$ cat config.mk
export PLATFORM = ihp-sg13g2
export DESIGN_NAME = truth_table_sweeper
export DESIGN_NICKNAME = d
export VERILOG_FILES = /design/src/rtl/truth_table_sweeper.sv
export SDC_FILE = /design/constraint.sdc
export NUM_CORES = 1
export LEC_CHECK = 0
export BUFFER_PORTS_ARGS = -buffer_cell sg13g2_buf_2
export CORE_MARGIN = 20
export CORE_UTILIZATION = 40
export CTS_BUF_LIST = sg13g2_buf_2
export CTS_CLUSTER_DIAMETER = 200
export DETAILED_ROUTE_END_ITERATION = 8
export GPL_TIMING_DRIVEN = 0
export PLACE_DENSITY = 0.63
export SLEW_MARGIN = 5
export SYNTH_ARGS = -nofsm -noshare
export SYNTH_HDL_FRONTEND = slang
export SYNTH_SLANG_ARGS = --single-unit
$ cat constraint.sdc
create_clock -name clk -period 2.35 [get_ports clk]
set_input_delay 0.1175 -clock clk [delete_from_list [all_inputs] [get_ports clk]]
set_output_delay 0.1175 -clock clk [all_outputs]
set_load 0.005 [all_outputs]
$ cat src/rtl/truth_table_sweeper.sv
`timescale 1ns/1ps
// truth_table_sweeper
// Clocked self-checking sweep around a 4-input / 3-output minterm block.
// Drives codes 0..15 on {w,x,y,z}. For each code it waits SETTLE_CYCLES,
// samples {r2,r1,r0} into a 16-entry table and compares the sample with the
// expected truth tables. It counts mismatching codes and remembers the first
// failing code.
module truth_table_sweeper #(
  parameter int unsigned SETTLE_CYCLES = 2,
  parameter logic [15:0] EXP_R0        = 16'hFAC8,
  parameter logic [15:0] EXP_R1        = 16'hF0E0,
  parameter logic [15:0] EXP_R2        = 16'hE880
) (
  input  logic       clk,
  input  logic       rst_n,
  input  logic       start,
  output logic       w,
  output logic       x,
  output logic       y,
  output logic       z,
  input  logic       r0,
  input  logic       r1,
  input  logic       r2,
  output logic       busy,
  output logic       done,
  output logic       pass,
  output logic [4:0] mismatch_cnt,
  output logic       fail_valid,
  output logic [3:0] fail_idx,
  input  logic [3:0] rd_addr,
  output logic [2:0] rd_data
);

  typedef enum logic [2:0] {
    ST_IDLE   = 3'd0,
    ST_DRIVE  = 3'd1,
    ST_SETTLE = 3'd2,
    ST_SAMPLE = 3'd3,
    ST_DONE   = 3'd4
  } state_t;

  localparam logic [3:0] SETTLE_LOAD = 4'(SETTLE_CYCLES);

  // Expected {r2,r1,r0} for one code, taken from the three truth-table words.
  function automatic logic [2:0] expected_result(input logic [3:0] code);
    return {EXP_R2[code], EXP_R1[code], EXP_R0[code]};
  endfunction

  state_t      state_r, state_s;
  logic [3:0]  idx_r, idx_s;
  logic [3:0]  settle_cnt_r, settle_cnt_s;
  logic [4:0]  mismatch_cnt_r, mismatch_cnt_s;
  logic        fail_valid_r, fail_valid_s;
  logic [3:0]  fail_idx_r, fail_idx_s;
  logic        busy_r, busy_s;
  logic        done_r, done_s;
  logic        pass_r, pass_s;
  logic        wr_en_s;
  logic [2:0]  sample_s;
  logic [2:0]  table_r [16];

  // Next-state and next-output decode for the sweep FSM.
  always_comb begin
    state_s        = state_r;
    idx_s          = idx_r;
    settle_cnt_s   = settle_cnt_r;
    mismatch_cnt_s = mismatch_cnt_r;
    fail_valid_s   = fail_valid_r;
    fail_idx_s     = fail_idx_r;
    busy_s         = busy_r;
    done_s         = done_r;
    pass_s         = pass_r;
    wr_en_s        = 1'b0;
    sample_s       = {r2, r1, r0};

    case (state_r)
      ST_IDLE, ST_DONE: begin
        if (start) begin
          state_s        = ST_DRIVE;
          idx_s          = 4'd0;
          mismatch_cnt_s = 5'd0;
          fail_valid_s   = 1'b0;
          busy_s         = 1'b1;
          done_s         = 1'b0;
          pass_s         = 1'b0;
        end else begin
          state_s = state_r;
        end
      end
      ST_DRIVE: begin
        settle_cnt_s = SETTLE_LOAD;
        state_s      = ST_SETTLE;
      end
      ST_SETTLE: begin
        if (settle_cnt_r <= 4'd1) begin
          state_s = ST_SAMPLE;
        end else begin
          settle_cnt_s = settle_cnt_r - 4'd1;
        end
      end
      ST_SAMPLE: begin
        wr_en_s = 1'b1;
        if (sample_s != expected_result(idx_r)) begin
          // At most 16 increments per sweep, so the 5-bit count never wraps.
          mismatch_cnt_s = mismatch_cnt_r + 5'd1;
          if (!fail_valid_r) begin
            fail_valid_s = 1'b1;
            fail_idx_s   = idx_r;
          end else begin
            fail_idx_s = fail_idx_r;
          end
        end else begin
          mismatch_cnt_s = mismatch_cnt_r;
        end
        if (idx_r == 4'd15) begin
          // idx stays at 15, so w..z show 4'b1111 while the FSM is in DONE.
          state_s = ST_DONE;
          busy_s  = 1'b0;
          done_s  = 1'b1;
          pass_s  = (mismatch_cnt_s == 5'd0);
        end else begin
          idx_s   = idx_r + 4'd1;
          state_s = ST_DRIVE;
        end
      end
      default: begin
        state_s = ST_IDLE;
        busy_s  = 1'b0;
        done_s  = 1'b0;
        pass_s  = 1'b0;
      end
    endcase
  end

  // Control and status registers; reset returns everything to IDLE at once.
  always_ff @(posedge clk or negedge rst_n) begin
    if (!rst_n) begin
      state_r        <= ST_IDLE;
      idx_r          <= 4'd0;
      settle_cnt_r   <= 4'd0;
      mismatch_cnt_r <= 5'd0;
      fail_valid_r   <= 1'b0;
      fail_idx_r     <= 4'd0;
      busy_r         <= 1'b0;
      done_r         <= 1'b0;
      pass_r         <= 1'b0;
    end else begin
      state_r        <= state_s;
      idx_r          <= idx_s;
      settle_cnt_r   <= settle_cnt_s;
      mismatch_cnt_r <= mismatch_cnt_s;
      fail_valid_r   <= fail_valid_s;
      fail_idx_r     <= fail_idx_s;
      busy_r         <= busy_s;
      done_r         <= done_s;
      pass_r         <= pass_s;
    end
  end

  // Result table: cleared by reset, one entry written per SAMPLE cycle.
  always_ff @(posedge clk or negedge rst_n) begin
    if (!rst_n) begin
      for (int i = 0; i < 16; i++) begin
        table_r[i] <= 3'b000;
      end
    end else if (wr_en_s) begin
      table_r[idx_r] <= sample_s;
    end else begin
      table_r[idx_r] <= table_r[idx_r];
    end
  end

  assign w            = idx_r[3];
  assign x            = idx_r[2];
  assign y            = idx_r[1];
  assign z            = idx_r[0];
  assign busy         = busy_r;
  assign done         = done_r;
  assign pass         = pass_r;
  assign mismatch_cnt = mismatch_cnt_r;
  assign fail_valid   = fail_valid_r;
  assign fail_idx     = fail_idx_r;
  assign rd_data      = table_r[rd_addr];

endmodule

# Yosys cells after proc, flatten, opt, wreduce, memory -nomap -nowiden

Memories as Yosys holds them, arrays and structs flattened.
Cells that the tools add are included.

Latch bits: 0
Bits in read-only memories: 48
Bits in writable memories: 0
Bits in registers: 72
Memories kept: 3

Memory list:

| memory           | words | bits a word | rd ports | clocked after Yosys merged registers in | wr ports | line | source |
|---|---|---|---|---|---|---|---|
| (name not given) | 16    | 1           | 1        | 0                                       | 0        | 46   | `return {EXP_R2[code], EXP_R1[code], EXP_R0[code]};` |
| (name not given) | 16    | 1           | 1        | 0                                       | 0        | 46   |  |
| (name not given) | 16    | 1           | 1        | 0                                       | 0        | 46   |  |

Multiply operators: 0
Eq/ne operators: 12
Reductions and logical operators: 14
Shifts and indexed selects: 0
Divide/modulo/power cells: 0
Magnitude comparators: 5
Bitwise operators: 4
$add $sub $neg: 3
Multiplexer cells: 38

Operators with widths:

| kind                                                        | number |
|---|---|
| bitwise mux 48 bit                                          | 2 |
| 2-to-1 mux 48 bit                                           | 1 |
| binary-select mux 3 bit (select 4 bit)                      | 2 |
| 2-to-1 mux 3 bit                                            | 8 |
| case mux 4 bit (2 select lines)                             | 2 |
| 2-to-1 mux 5 bit                                            | 3 |
| demux 3 bit (select 4 bit)                                  | 1 |
| 2-to-1 mux 4 bit                                            | 3 |
| inequality test 2 bit (second input constant)               | 6 |
| case mux 3 bit (4 select lines)                             | 1 |
| AND reduction 3 bit                                         | 4 |
| greater-or-equal comparator 5 bit (second input constant)   | 2 |
| 2-to-1 mux 1 bit                                            | 10 |
| inverter 4 -> 5 bit                                         | 2 |
| case mux 5 bit (2 select lines)                             | 1 |
| case mux 1 bit (3 select lines)                             | 3 |
| equality test 3 x 2 -> 1 bit (second input constant)        | 2 |
| AND reduction 2 bit                                         | 3 |
| adder 5 x 1 -> 5 bit (second input constant)                | 1 |
| logical NOT 5 bit                                           | 1 |
| less-than comparator 4 x 5 -> 1 bit (second input constant) | 1 |
| less-than comparator 5 x 1 -> 1 bit (second input constant) | 1 |
| adder 4 x 1 -> 4 bit (second input constant)                | 1 |
| equality test 4 bit (second input constant)                 | 1 |
| other kinds (11)                                            | 14 |

# Longest topological paths before layout

Gate-level depths: netlist of the first run.

Depth after elaboration: 8
Gate-level depth with buffers: 9
Mapped depth without buffers: 6

# Worst setup path after synthesis of the first run

No wires, ideal clock.

Path kind: register -> register
Start point: reg idx_r[0]
End point: reg table_r[21] (netlist name)
Arrival time: 1.145 ns
Period minus slack after synthesis: 1.267 ns
Stages on the path, launching flop included: 9
Required time: 2.228 ns
Setup time: 0.122 ns
Setup slack: 1.083 ns
Cells stage by stage: dfrbpq_1 buf_16 buf_16 mux2_1 mux4_1 a22oi_1 buf_8 nand2_2 mux2_1

Cells in the longest elaborated chain, start to end: 7
Elaborated cells between the ends (all ways): 12
Those cells by class: order compare (2); mux (8); bitwise (1); reduce/logical (1)

RTL lines:

| item                                                                                                           | line     | source |
|---|---|---|
| start: declaration                                                                                             | 50       | `logic [3:0] idx_r, idx_s;` |
| start signal: assignment                                                                                       | 149      | `idx_r <= idx_s;` |
| inverter 4 -> 5 bit (not written as such) *                                                                    | 167, 169 |  |
| greater-or-equal comparator 5 bit (not written as such) or less-than comparator 5 x 1 -> 1 bit (tied branches) | 167, 169 |  |
| logical AND 1 bit (not written as such)                                                                        | 167, 169 |  |
| 2-to-1 mux 3 bit (not written as such)                                                                         | 167, 169 |  |
| demux 3 bit (select 4 bit)                                                                                     | 167, 169 |  |
| bitwise mux 48 bit, on equally long branches                                                                   | 169, 167 |  |
| 2-to-1 mux 48 bit *                                                                                            | 166      | `end else if (wr_en_s) begin` |
| end signal: indexed assignment                                                                                 | 167      | `table_r[idx_r] <= sample_s;` |
| end signal: indexed assignment                                                                                 | 169      | `table_r[idx_r] <= table_r[idx_r];` |
| end: declaration                                                                                               | 60       | `logic [2:0] table_r [16];` |

Mark *: on every way between the ends. The rest lies on a longest branch, timed or not. The select of a mux whose other input is x is not followed.
A chain may end at the register's enable or synchronous reset.

# Worst setup path in the final report of the first run

Start point: reg idx_r[0]
End point: reg table_r[27] (netlist name)

Same word-level chain as after synthesis.

==> summary by stage, run 1 <==
Run status
The flow ran to the end, but the final reports show violations. The final reports fail on fanout limit.

Pwr
The sequential group share of total power is 0.524. Summed over all cells, the static leakage comes to 0.658 µW. The power density relative to cell area is 542 nW/µm².

Of the total power, the share spent switching nets is 0.281. The switching power is 1230 µW. The total internal power is 3140 µW. The clock network power share is 0.100.

The share of total power in combinational logic is 0.376. IR analysis of the VDD net gives a maximum drop of 13.9 mV.

Logic synthesis
The number of library cell types mapped by synthesis is 34. In the synthesized netlist the dominant register cell turns out to be dfrbpq_1. The synthesized design contains 72 register bits. For this run, the number of Yosys warnings is 1.

The cell area after synthesis is 7380 µm². The commonest cells after synthesis are dfrbpq_1 (72), mux2_1 (45), nor2_1 (40). The synthesized netlist cell count is 363.

Synthesis produced a netlist with a net count of 373. Of the post-synthesis cell area, the dominant cell type holds 0.478. In the post-synthesis netlist, the biggest area contributors are dfrbpq_1 (48%), mux4_1 (12%), mux2_1 (11%).

The per-instance average area after synthesis is 20.3 µm². The share of the Yosys chip area taken by registers is 0.478. The library cell with the highest instance count after synthesis is dfrbpq_1.

The biggest area consumer among synthesized cells is dfrbpq_1.

Min path
The path with the worst hold slack has its endpoint at done. The type of the worst min-delay path is primary input to flip-flop. The beginning of the worst hold path is start.

The worst hold path was traced through 4 stages.

Routing
The aggregate routed wire length is 14600 µm. For this block, the initial DRC count from the detailed router was 139. The DRC violation count after routing is 0. After detailed routing, the average wire length per cell comes to 32.6 µm. The post-route Metal2 wirelength is 7750 µm. The via density per instance is 6.86. Detailed routing placed a total of 509 µm of wire on Metal4. The total iterations of the first detailed-routing run is 4. Detailed routing inserted a total of 3072 vias.

The count of nets left with antenna violations once routing finished came out at 0. Detailed routing placed a total of 6350 µm of wire on Metal3.

Global routing
The number of antenna violations at the first check in global routing was 0. The total overflow reported by the global router is 0. The first global-routing pass estimated 22400 µm of wire.

Entering global routing, the biggest net connects 17 pins. The overall track demand over capacity in global routing is 0.0648. The number of global-route vias before repair is 3210.

Timing
The worst relative slew slack is 0.810. Subtracting the final worst setup slack from the clock period gives 2000 ps. The number of max-fanout violations in the final report came to 1. The final-report max-slew violation count is 0. For the final database, setup skew stands at 18.5 ps. Based on the critical path, the design can be clocked at up to 499 MHz.

Setup repair after global routing left no endpoint under its margin. The count of endpoints failing setup in the final report is 0. The total negative slack for setup checks is 0 ps.

The slew at the pin closest to its max-slew limit is 477 ps. The part of the cycle the worst path needs is 0.852. The final hold violation count is 0.

Layout
In the final layout, the share of cells above drive strength 1 is 0.156. The core utilization of the finished layout is 0.450. Summing all flip-flop and latch instances after layout gives 3530 µm². Relative to the synthesized area, the layout overhead comes to 9.27%. The net count of the finished layout is 452. The area of the multi-input gates is 3420 µm². The number of antenna cells inserted is 0. Once layout is complete, the cells apart from fillers number 448. The number of inserted filler cells in the final layout is 1053.

Floorplan
The die span in x is 176 µm. The vertical die dimension is 176 µm. The total number of tap cells is 0. The initial standard-cell utilization of the core is 0.412. The I/O pin count is 30.

The standard cell core area is 17900 µm². After floorplanning, the core was divided into 35 placement rows. The floorplan die area is 30900 µm².

Clock network
CTS placed an instance of buf_2 at the clock tree root. The later pin in the worst-skew pair is clocked with a latency of 340 ps. Gates resized during post-CTS repair numbered 0. TritonCTS built the clock tree.

The number of buffers on the longest clock path is 2. CTS saw 72 sinks. The clock tree synthesis step divided the H-tree into 4 levels. The number of CTS-inserted buffers is 17. The count of hold-fix buffers inserted at cts is 0. The number of buffers inserted to repair setup after CTS is 0.

After clock tree synthesis, the clock-pin slew on the worst setup and hold paths is 60 ps.

Critical path
At the worst endpoint, the required time is 2570 ps. The type of destination of the critical path is a flip-flop. Measured in cells, the most critical reg-to-reg path has a length of 10. The data arrival time of the critical path is 2220 ps. The critical path startpoint category is a flip-flop. In this run the critical register-to-register path is captured at table_r[27]. The worst register-to-register path has a setup slack of 350 ps. The startpoint of the worst-slack reg-to-reg timing path is idx_r[0]. The category of the critical setup timing path is flip-flop to flip-flop. In this run the worst path has a maximum fanout of 8.

Flow run
The max-capacitance violation count is 0.

Placed design
The half-perimeter wire length after detailed placement is 11100 µm. After detailed placement, the design holds a cell count of 423. The number of input and output port buffers inserted is 28.

At the end of routability-driven placement, the weighted congestion stood at 0.484.
==> worst max path at each step <==
stage	startpoint	endpoint	slack (ps)	cells after the start
after floorplan	idx_r[0]	table_r[21]	1080	8
after global placement	idx_r[0]	table_r[22]	960	8
after detailed placement	idx_r[0]	table_r[27]	350	10
after CTS	idx_r[0]	table_r[46]	330	10
after global routing	idx_r[0]	table_r[46]	240	10
final	idx_r[0]	table_r[27]	350	10
==> per-stage QoR <==
stage / power [µW] / setup slack, ps / hold slack [ps] / instance area, µm²
detailed placement: 3960 / 349 / 279 / 7870
floorplan: 3460 / 1080 / 215 / 7380
global placement: 3850 / 957 / 280 / 7630
CTS: 4380 / 328 / 11.8 / 8060
global route: 4580 / 243 / 4.74 / 8060
finish: 4370 / 347 / 35.0 / 8060
==> sequential cells by signal, indices dropped and copies added, names as in the netlist <==
name and count:
table_r 48, mismatch_cnt 5, fail_idx 4, idx_r 4, settle_cnt_r 4, state_r 3, busy 1, done 1
fail_valid 1, pass 1
==> placed cells by master (no fill, tap or decap), types with 2 or more instances in the layout <==
cell type and n:
mux4_1 24, nand3b_1 3, nor3_1 6, inv_1 17, buf_4 7, mux2_1 45, nand4_1 2, nand2_1 26
a21oi_1 25, a21o_1 7, buf_16 2, a22oi_1 13, buf_1 42, buf_2 52, nand2_2 3, nor4_1 2
nor2_1 40, buf_8 2, and2_1 8, nand2b_1 6, nand3_1 6, or2_1 4, or4_1 4, dfrbpq_1 72
xnor2_1 3, o21ai_1 18, nor2b_1 2
==> routing by layer <==
layer,share of wire,track usage
Metal2,0.53,0.161
Metal3,0.43,0.101
Metal4,0.035,0.00396
Metal5,0.00075,0
==> worst max-delay path, cell delays in order (launching register included) <==
cell	delay (ps)
dfrbpq_1	230
buf_16	100
buf_16	60
buf_1	230
buf_4	180
buf_1	270
mux4_1	310
a22oi_1	130
nand2_2	100
buf_1	150
mux2_1	140
==> cells by family (layout without fill, tap and decap cells) <==
logic type | count (synthesis) | count (layout) | share of synthesized area
muxes | 69 | 69 | 0.235
and+or+nand+nor | 115 | 115 | 0.133
AOI/OAI and AO/OA | 65 | 65 | 0.0880
xor gates and xnor gates | 4 | 4 | 0.00787
buffers and inverters | 38 | 123 | 0.0585
DFF | 72 | 72 | 0.478
==> power groups by stage <==
stage,Clock [µW],Sequential (µW),Combinational [µW]
detailed placement,0,2320,1640
floorplan,0,2270,1190
finish,437,2290,1640
global route,487,2320,1770
global placement,0,2310,1540
CTS,444,2290,1650
==> layout make-up <==
type / instances / area share
inverters: 10 / 0.00698
repair buffers: 60 / 0.0603
flip-flops and latches: 72 / 0.437
clock buffers: 17 / 0.0191
clock inverters: 8 / 0.00540
plain buffers: 28 / 0.0466
multi-input cells: 253 / 0.424
(Power assumes the default switching activity.)
==> inputs of run 2 (changes only) <==
--- a/config.mk
+++ b/config.mk
@@ -8,2 +8,4 @@
 export BUFFER_PORTS_ARGS = -buffer_cell sg13g2_buf_2
+export CELL_PAD_IN_SITES_DETAIL_PLACEMENT = 1
+export CELL_PAD_IN_SITES_GLOBAL_PLACEMENT = 2
 export CORE_MARGIN = 20
@@ -14,3 +16,4 @@
 export GPL_TIMING_DRIVEN = 0
-export PLACE_DENSITY = 0.63
+export PLACE_DENSITY = 0.81
+export SKIP_CTS_REPAIR_TIMING = 1
 export SLEW_MARGIN = 5
==> constraint.sdc (replaced) <==
create_clock -name clk -period 2.35 [get_ports clk]
set_input_delay 0.235 -clock clk [delete_from_list [all_inputs] [get_ports clk]]
set_output_delay 0.235 -clock clk [all_outputs]
set_load 0.005 [all_outputs]
==> run 2 against run 1 <==
Compared with the run above: the flow still finishes with violations (fanout limit); first-iteration DRC count is 4.3% higher; maximum frequency is 5.9% lower; cell area stayed put; core utilization stayed put; via count is 1.3% lower; global-route usage is 0.46 points higher; largest power group unchanged; combinational power hardly changed; critical path depth is 1 higher; sequential share of layout area stayed put.
==> summary by stage, run 2 (synthesis results as in run 1) <==
Pwr
The power density relative to cell area was 546 nW/µm² (was 542 nW/µm²). The largest vdd supply drop is 14.1 mV (was 13.9 mV). The leakage power of the design came to 0.617 µW (was 0.658 µW).

Layout
The number of antenna cells inserted is 0 (unchanged). The leading cell type in the layout, fill and taps excluded is dfrbpq_1 (unchanged). The fraction of layout instances using a drive strength above 1 is 0.156 (unchanged). The net count reported at finish is 452 (unchanged). The core utilization of the finished layout was 0.450 (unchanged). The flip-flop count of the largest register after layout is 48 (unchanged). The relative area change from synthesis to final layout is 9.27% (unchanged). The post-route non-filler standard cell count was 448 (unchanged).

Top library cells by usage in the layout, fill and taps aside: dfrbpq_1 (72), buf_2 (52), mux2_1 (45), buf_1 (42), nor2_1 (40) (unchanged). The top register by number of flip-flops was table_r (unchanged).

Floorplan
The vertical die dimension is 176 µm (unchanged). The standard cell core area was 17900 µm² (unchanged). The initial standard-cell utilization of the core is 0.412 (unchanged).

The floorplan die area is 30900 µm² (unchanged). The count of standard-cell rows was 35 (unchanged). The total number of tap cells is 0 (unchanged). The die span in x is 176 µm (unchanged). The I/O pin count is 30 (unchanged).

Global routing
The total overflow reported by the global router was 0 (unchanged). The number of antenna violations at the first check in global routing came to 0 (unchanged). The overall track demand over capacity in global routing came to 0.0694 (was 0.0648). The number of global-route vias before repair is 3359 (was 3210).

The wire length of the first global-routing pass is 24100 µm (was 22400 µm). The maximum number of pins on one net before global-route repair is 17 (unchanged).

Routing
The average wire length per cell after detail routing was 34.3 µm (was 32.6 µm). The post-detailed-route count of antenna-violating nets was 0 (unchanged). The Metal3 layer wire length in the routed design is 6940 µm (was 6350 µm). The count of vias placed by the detailed router came to 3031 (was 3072). The post-route Metal2 wirelength is 8190 µm (was 7750 µm). The starting DRC count in detailed routing is 145 (was 139). The total iterations of the first detailed-routing run is 4 (unchanged).

The routed length on Metal4 came to 250 µm (was 509 µm). The DRC violation count after routing is 0 (unchanged). The via density per instance is 6.77 (was 6.86).

The highest signal layer in the routed design is Metal4 (was Metal5). The aggregate routed wire length is 15400 µm (was 14600 µm).

Critical path
The critical path startpoint category is a flip-flop (unchanged). The number of cells on the worst reg-to-reg path came to 11 (was 10). The capture point of the worst reg-to-reg path is table_r[47] (was table_r[27]).

The category of the critical setup timing path is flip-flop to flip-flop (unchanged). The worst-path maximum fanout came to 8 (unchanged). The required time reported for the critical path endpoint was 2560 ps (was 2570 ps). The startpoint of the worst-slack reg-to-reg timing path is idx_r[0] (unchanged). The data arrival time of the critical path came to 2340 ps (was 2220 ps).

The first element of the critical path is idx_r[0] (unchanged). The end point of the critical path is table_r[47] (was table_r[27]). The setup slack on the worst flop-to-flop path was 220 ps (was 350 ps). The type of destination of the critical path is a flip-flop (unchanged).

Timing
The slew at the pin closest to its max-slew limit is 410 ps (was 477 ps). The final hold violation count is 0 (unchanged). The time the final worst path needs with I/O delays and setup is 2130 ps (was 2000 ps).

The part of the cycle the worst path needs came to 0.905 (was 0.852). The largest clock skew in the final design is 16.8 ps (was 18.5 ps). The final-report max-slew violation count is 0 (unchanged).

The count of endpoints failing setup in the final report was 0 (unchanged). The fmax is 470 MHz (was 499 MHz). The worst relative slew slack is 0.836 (was 0.810). The total negative slack for setup checks is 0 ps (unchanged).

Unrepaired setup endpoints after global routing: false (unchanged). The number of max-fanout violations in the final report is 1 (unchanged).

Clock network
The number of CTS-inserted buffers is 17 (unchanged). The clock tree from TritonCTS is done (unchanged). The number of H-tree levels is 4 (unchanged).

The source-to-sink clock delay at the later pin of the worst-skew pair came to 330 ps (was 340 ps). The clock transition at the register clock pins on the worst setup and hold paths after CTS is 70 ps (was 60 ps). The cell at the root of the clock tree is buf_2 (unchanged).

The number of buffers on the longest clock path is 2 (unchanged). The sink count of the clock tree is 72 (unchanged).

Placed design
The half-perimeter wire length after detailed placement was 12100 µm (was 11100 µm). The cell total after placement came to 423 (unchanged). The final weighted congestion in routability-driven placement is 0.496 (was 0.484).

The number of input and output port buffers inserted is 28 (unchanged).

Flow run
The max-capacitance violation count is 0 (unchanged).

Run status
Run status: finished with violations (unchanged). Violations in the final reports: fanout limit (unchanged).

Min path
The type of the worst min-delay path was primary input to flip-flop (unchanged).
==> run 2: cell counts in the layout (fill, tap and decap cells not counted) <==
Identical to the previous run, type by type.
==> run 2: area by class of cell <==
cell class	count	area (µm²)
Sequential cell	72	3530
Fill cell	1190	9840
Clock buffer	17	154
Multi-Input combinational cell	253	3420
Clock inverter	8	43.5
Inverter	10	56.2
Timing Repair Buffer	60	486
Buffer	28	376
==> run 2: critical path, cell delays in order, from the launching register on <==
cell,delay [ps]
dfrbpq_1,250
buf_16,100
buf_1,240
buf_16,150
buf_1,230
mux2_1,220
mux4_1,190
a22oi_1,80
buf_4,150
nand2_2,70
buf_1,180
mux2_1,160
==> run 2: power by group <==
part,switching (µW),internal [µW]
combinational,785,880
clock,289,151
sequential,188,2110
==> run 2: worst min-delay path by stage <==
stage	from	endpoint	slack, ps	cells past startpoint
3_3_place_gp	settle_cnt_r[3]	settle_cnt_r[3]	280	2
2_1_floorplan	settle_cnt_r[3]	settle_cnt_r[3]	260	2
6_report	start	done	170	4
3_5_place_dp	settle_cnt_r[3]	settle_cnt_r[3]	280	2
4_1_cts	start	done	140	4
5_1_grt	start	done	130	4
==> run 2: through the flow <==
step,total power [µW],hold slack [ps],instance area (µm²),worst slack [ps]
after floorplan,3460,263,7380,1070
after global placement,3880,281,7630,836
after detailed placement,4000,282,7870,230
after CTS,4430,141,8060,216
after global routing,4640,128,8060,102
final,4400,170,8060,222
==> run 2: routing by layer <==
layer / vias up / global-route usage
Metal1: 1550 / -
Metal2: 1439 / 0.172
Metal3: 42 / 0.112
Metal4: 0 / 0
Metal5: - / 0
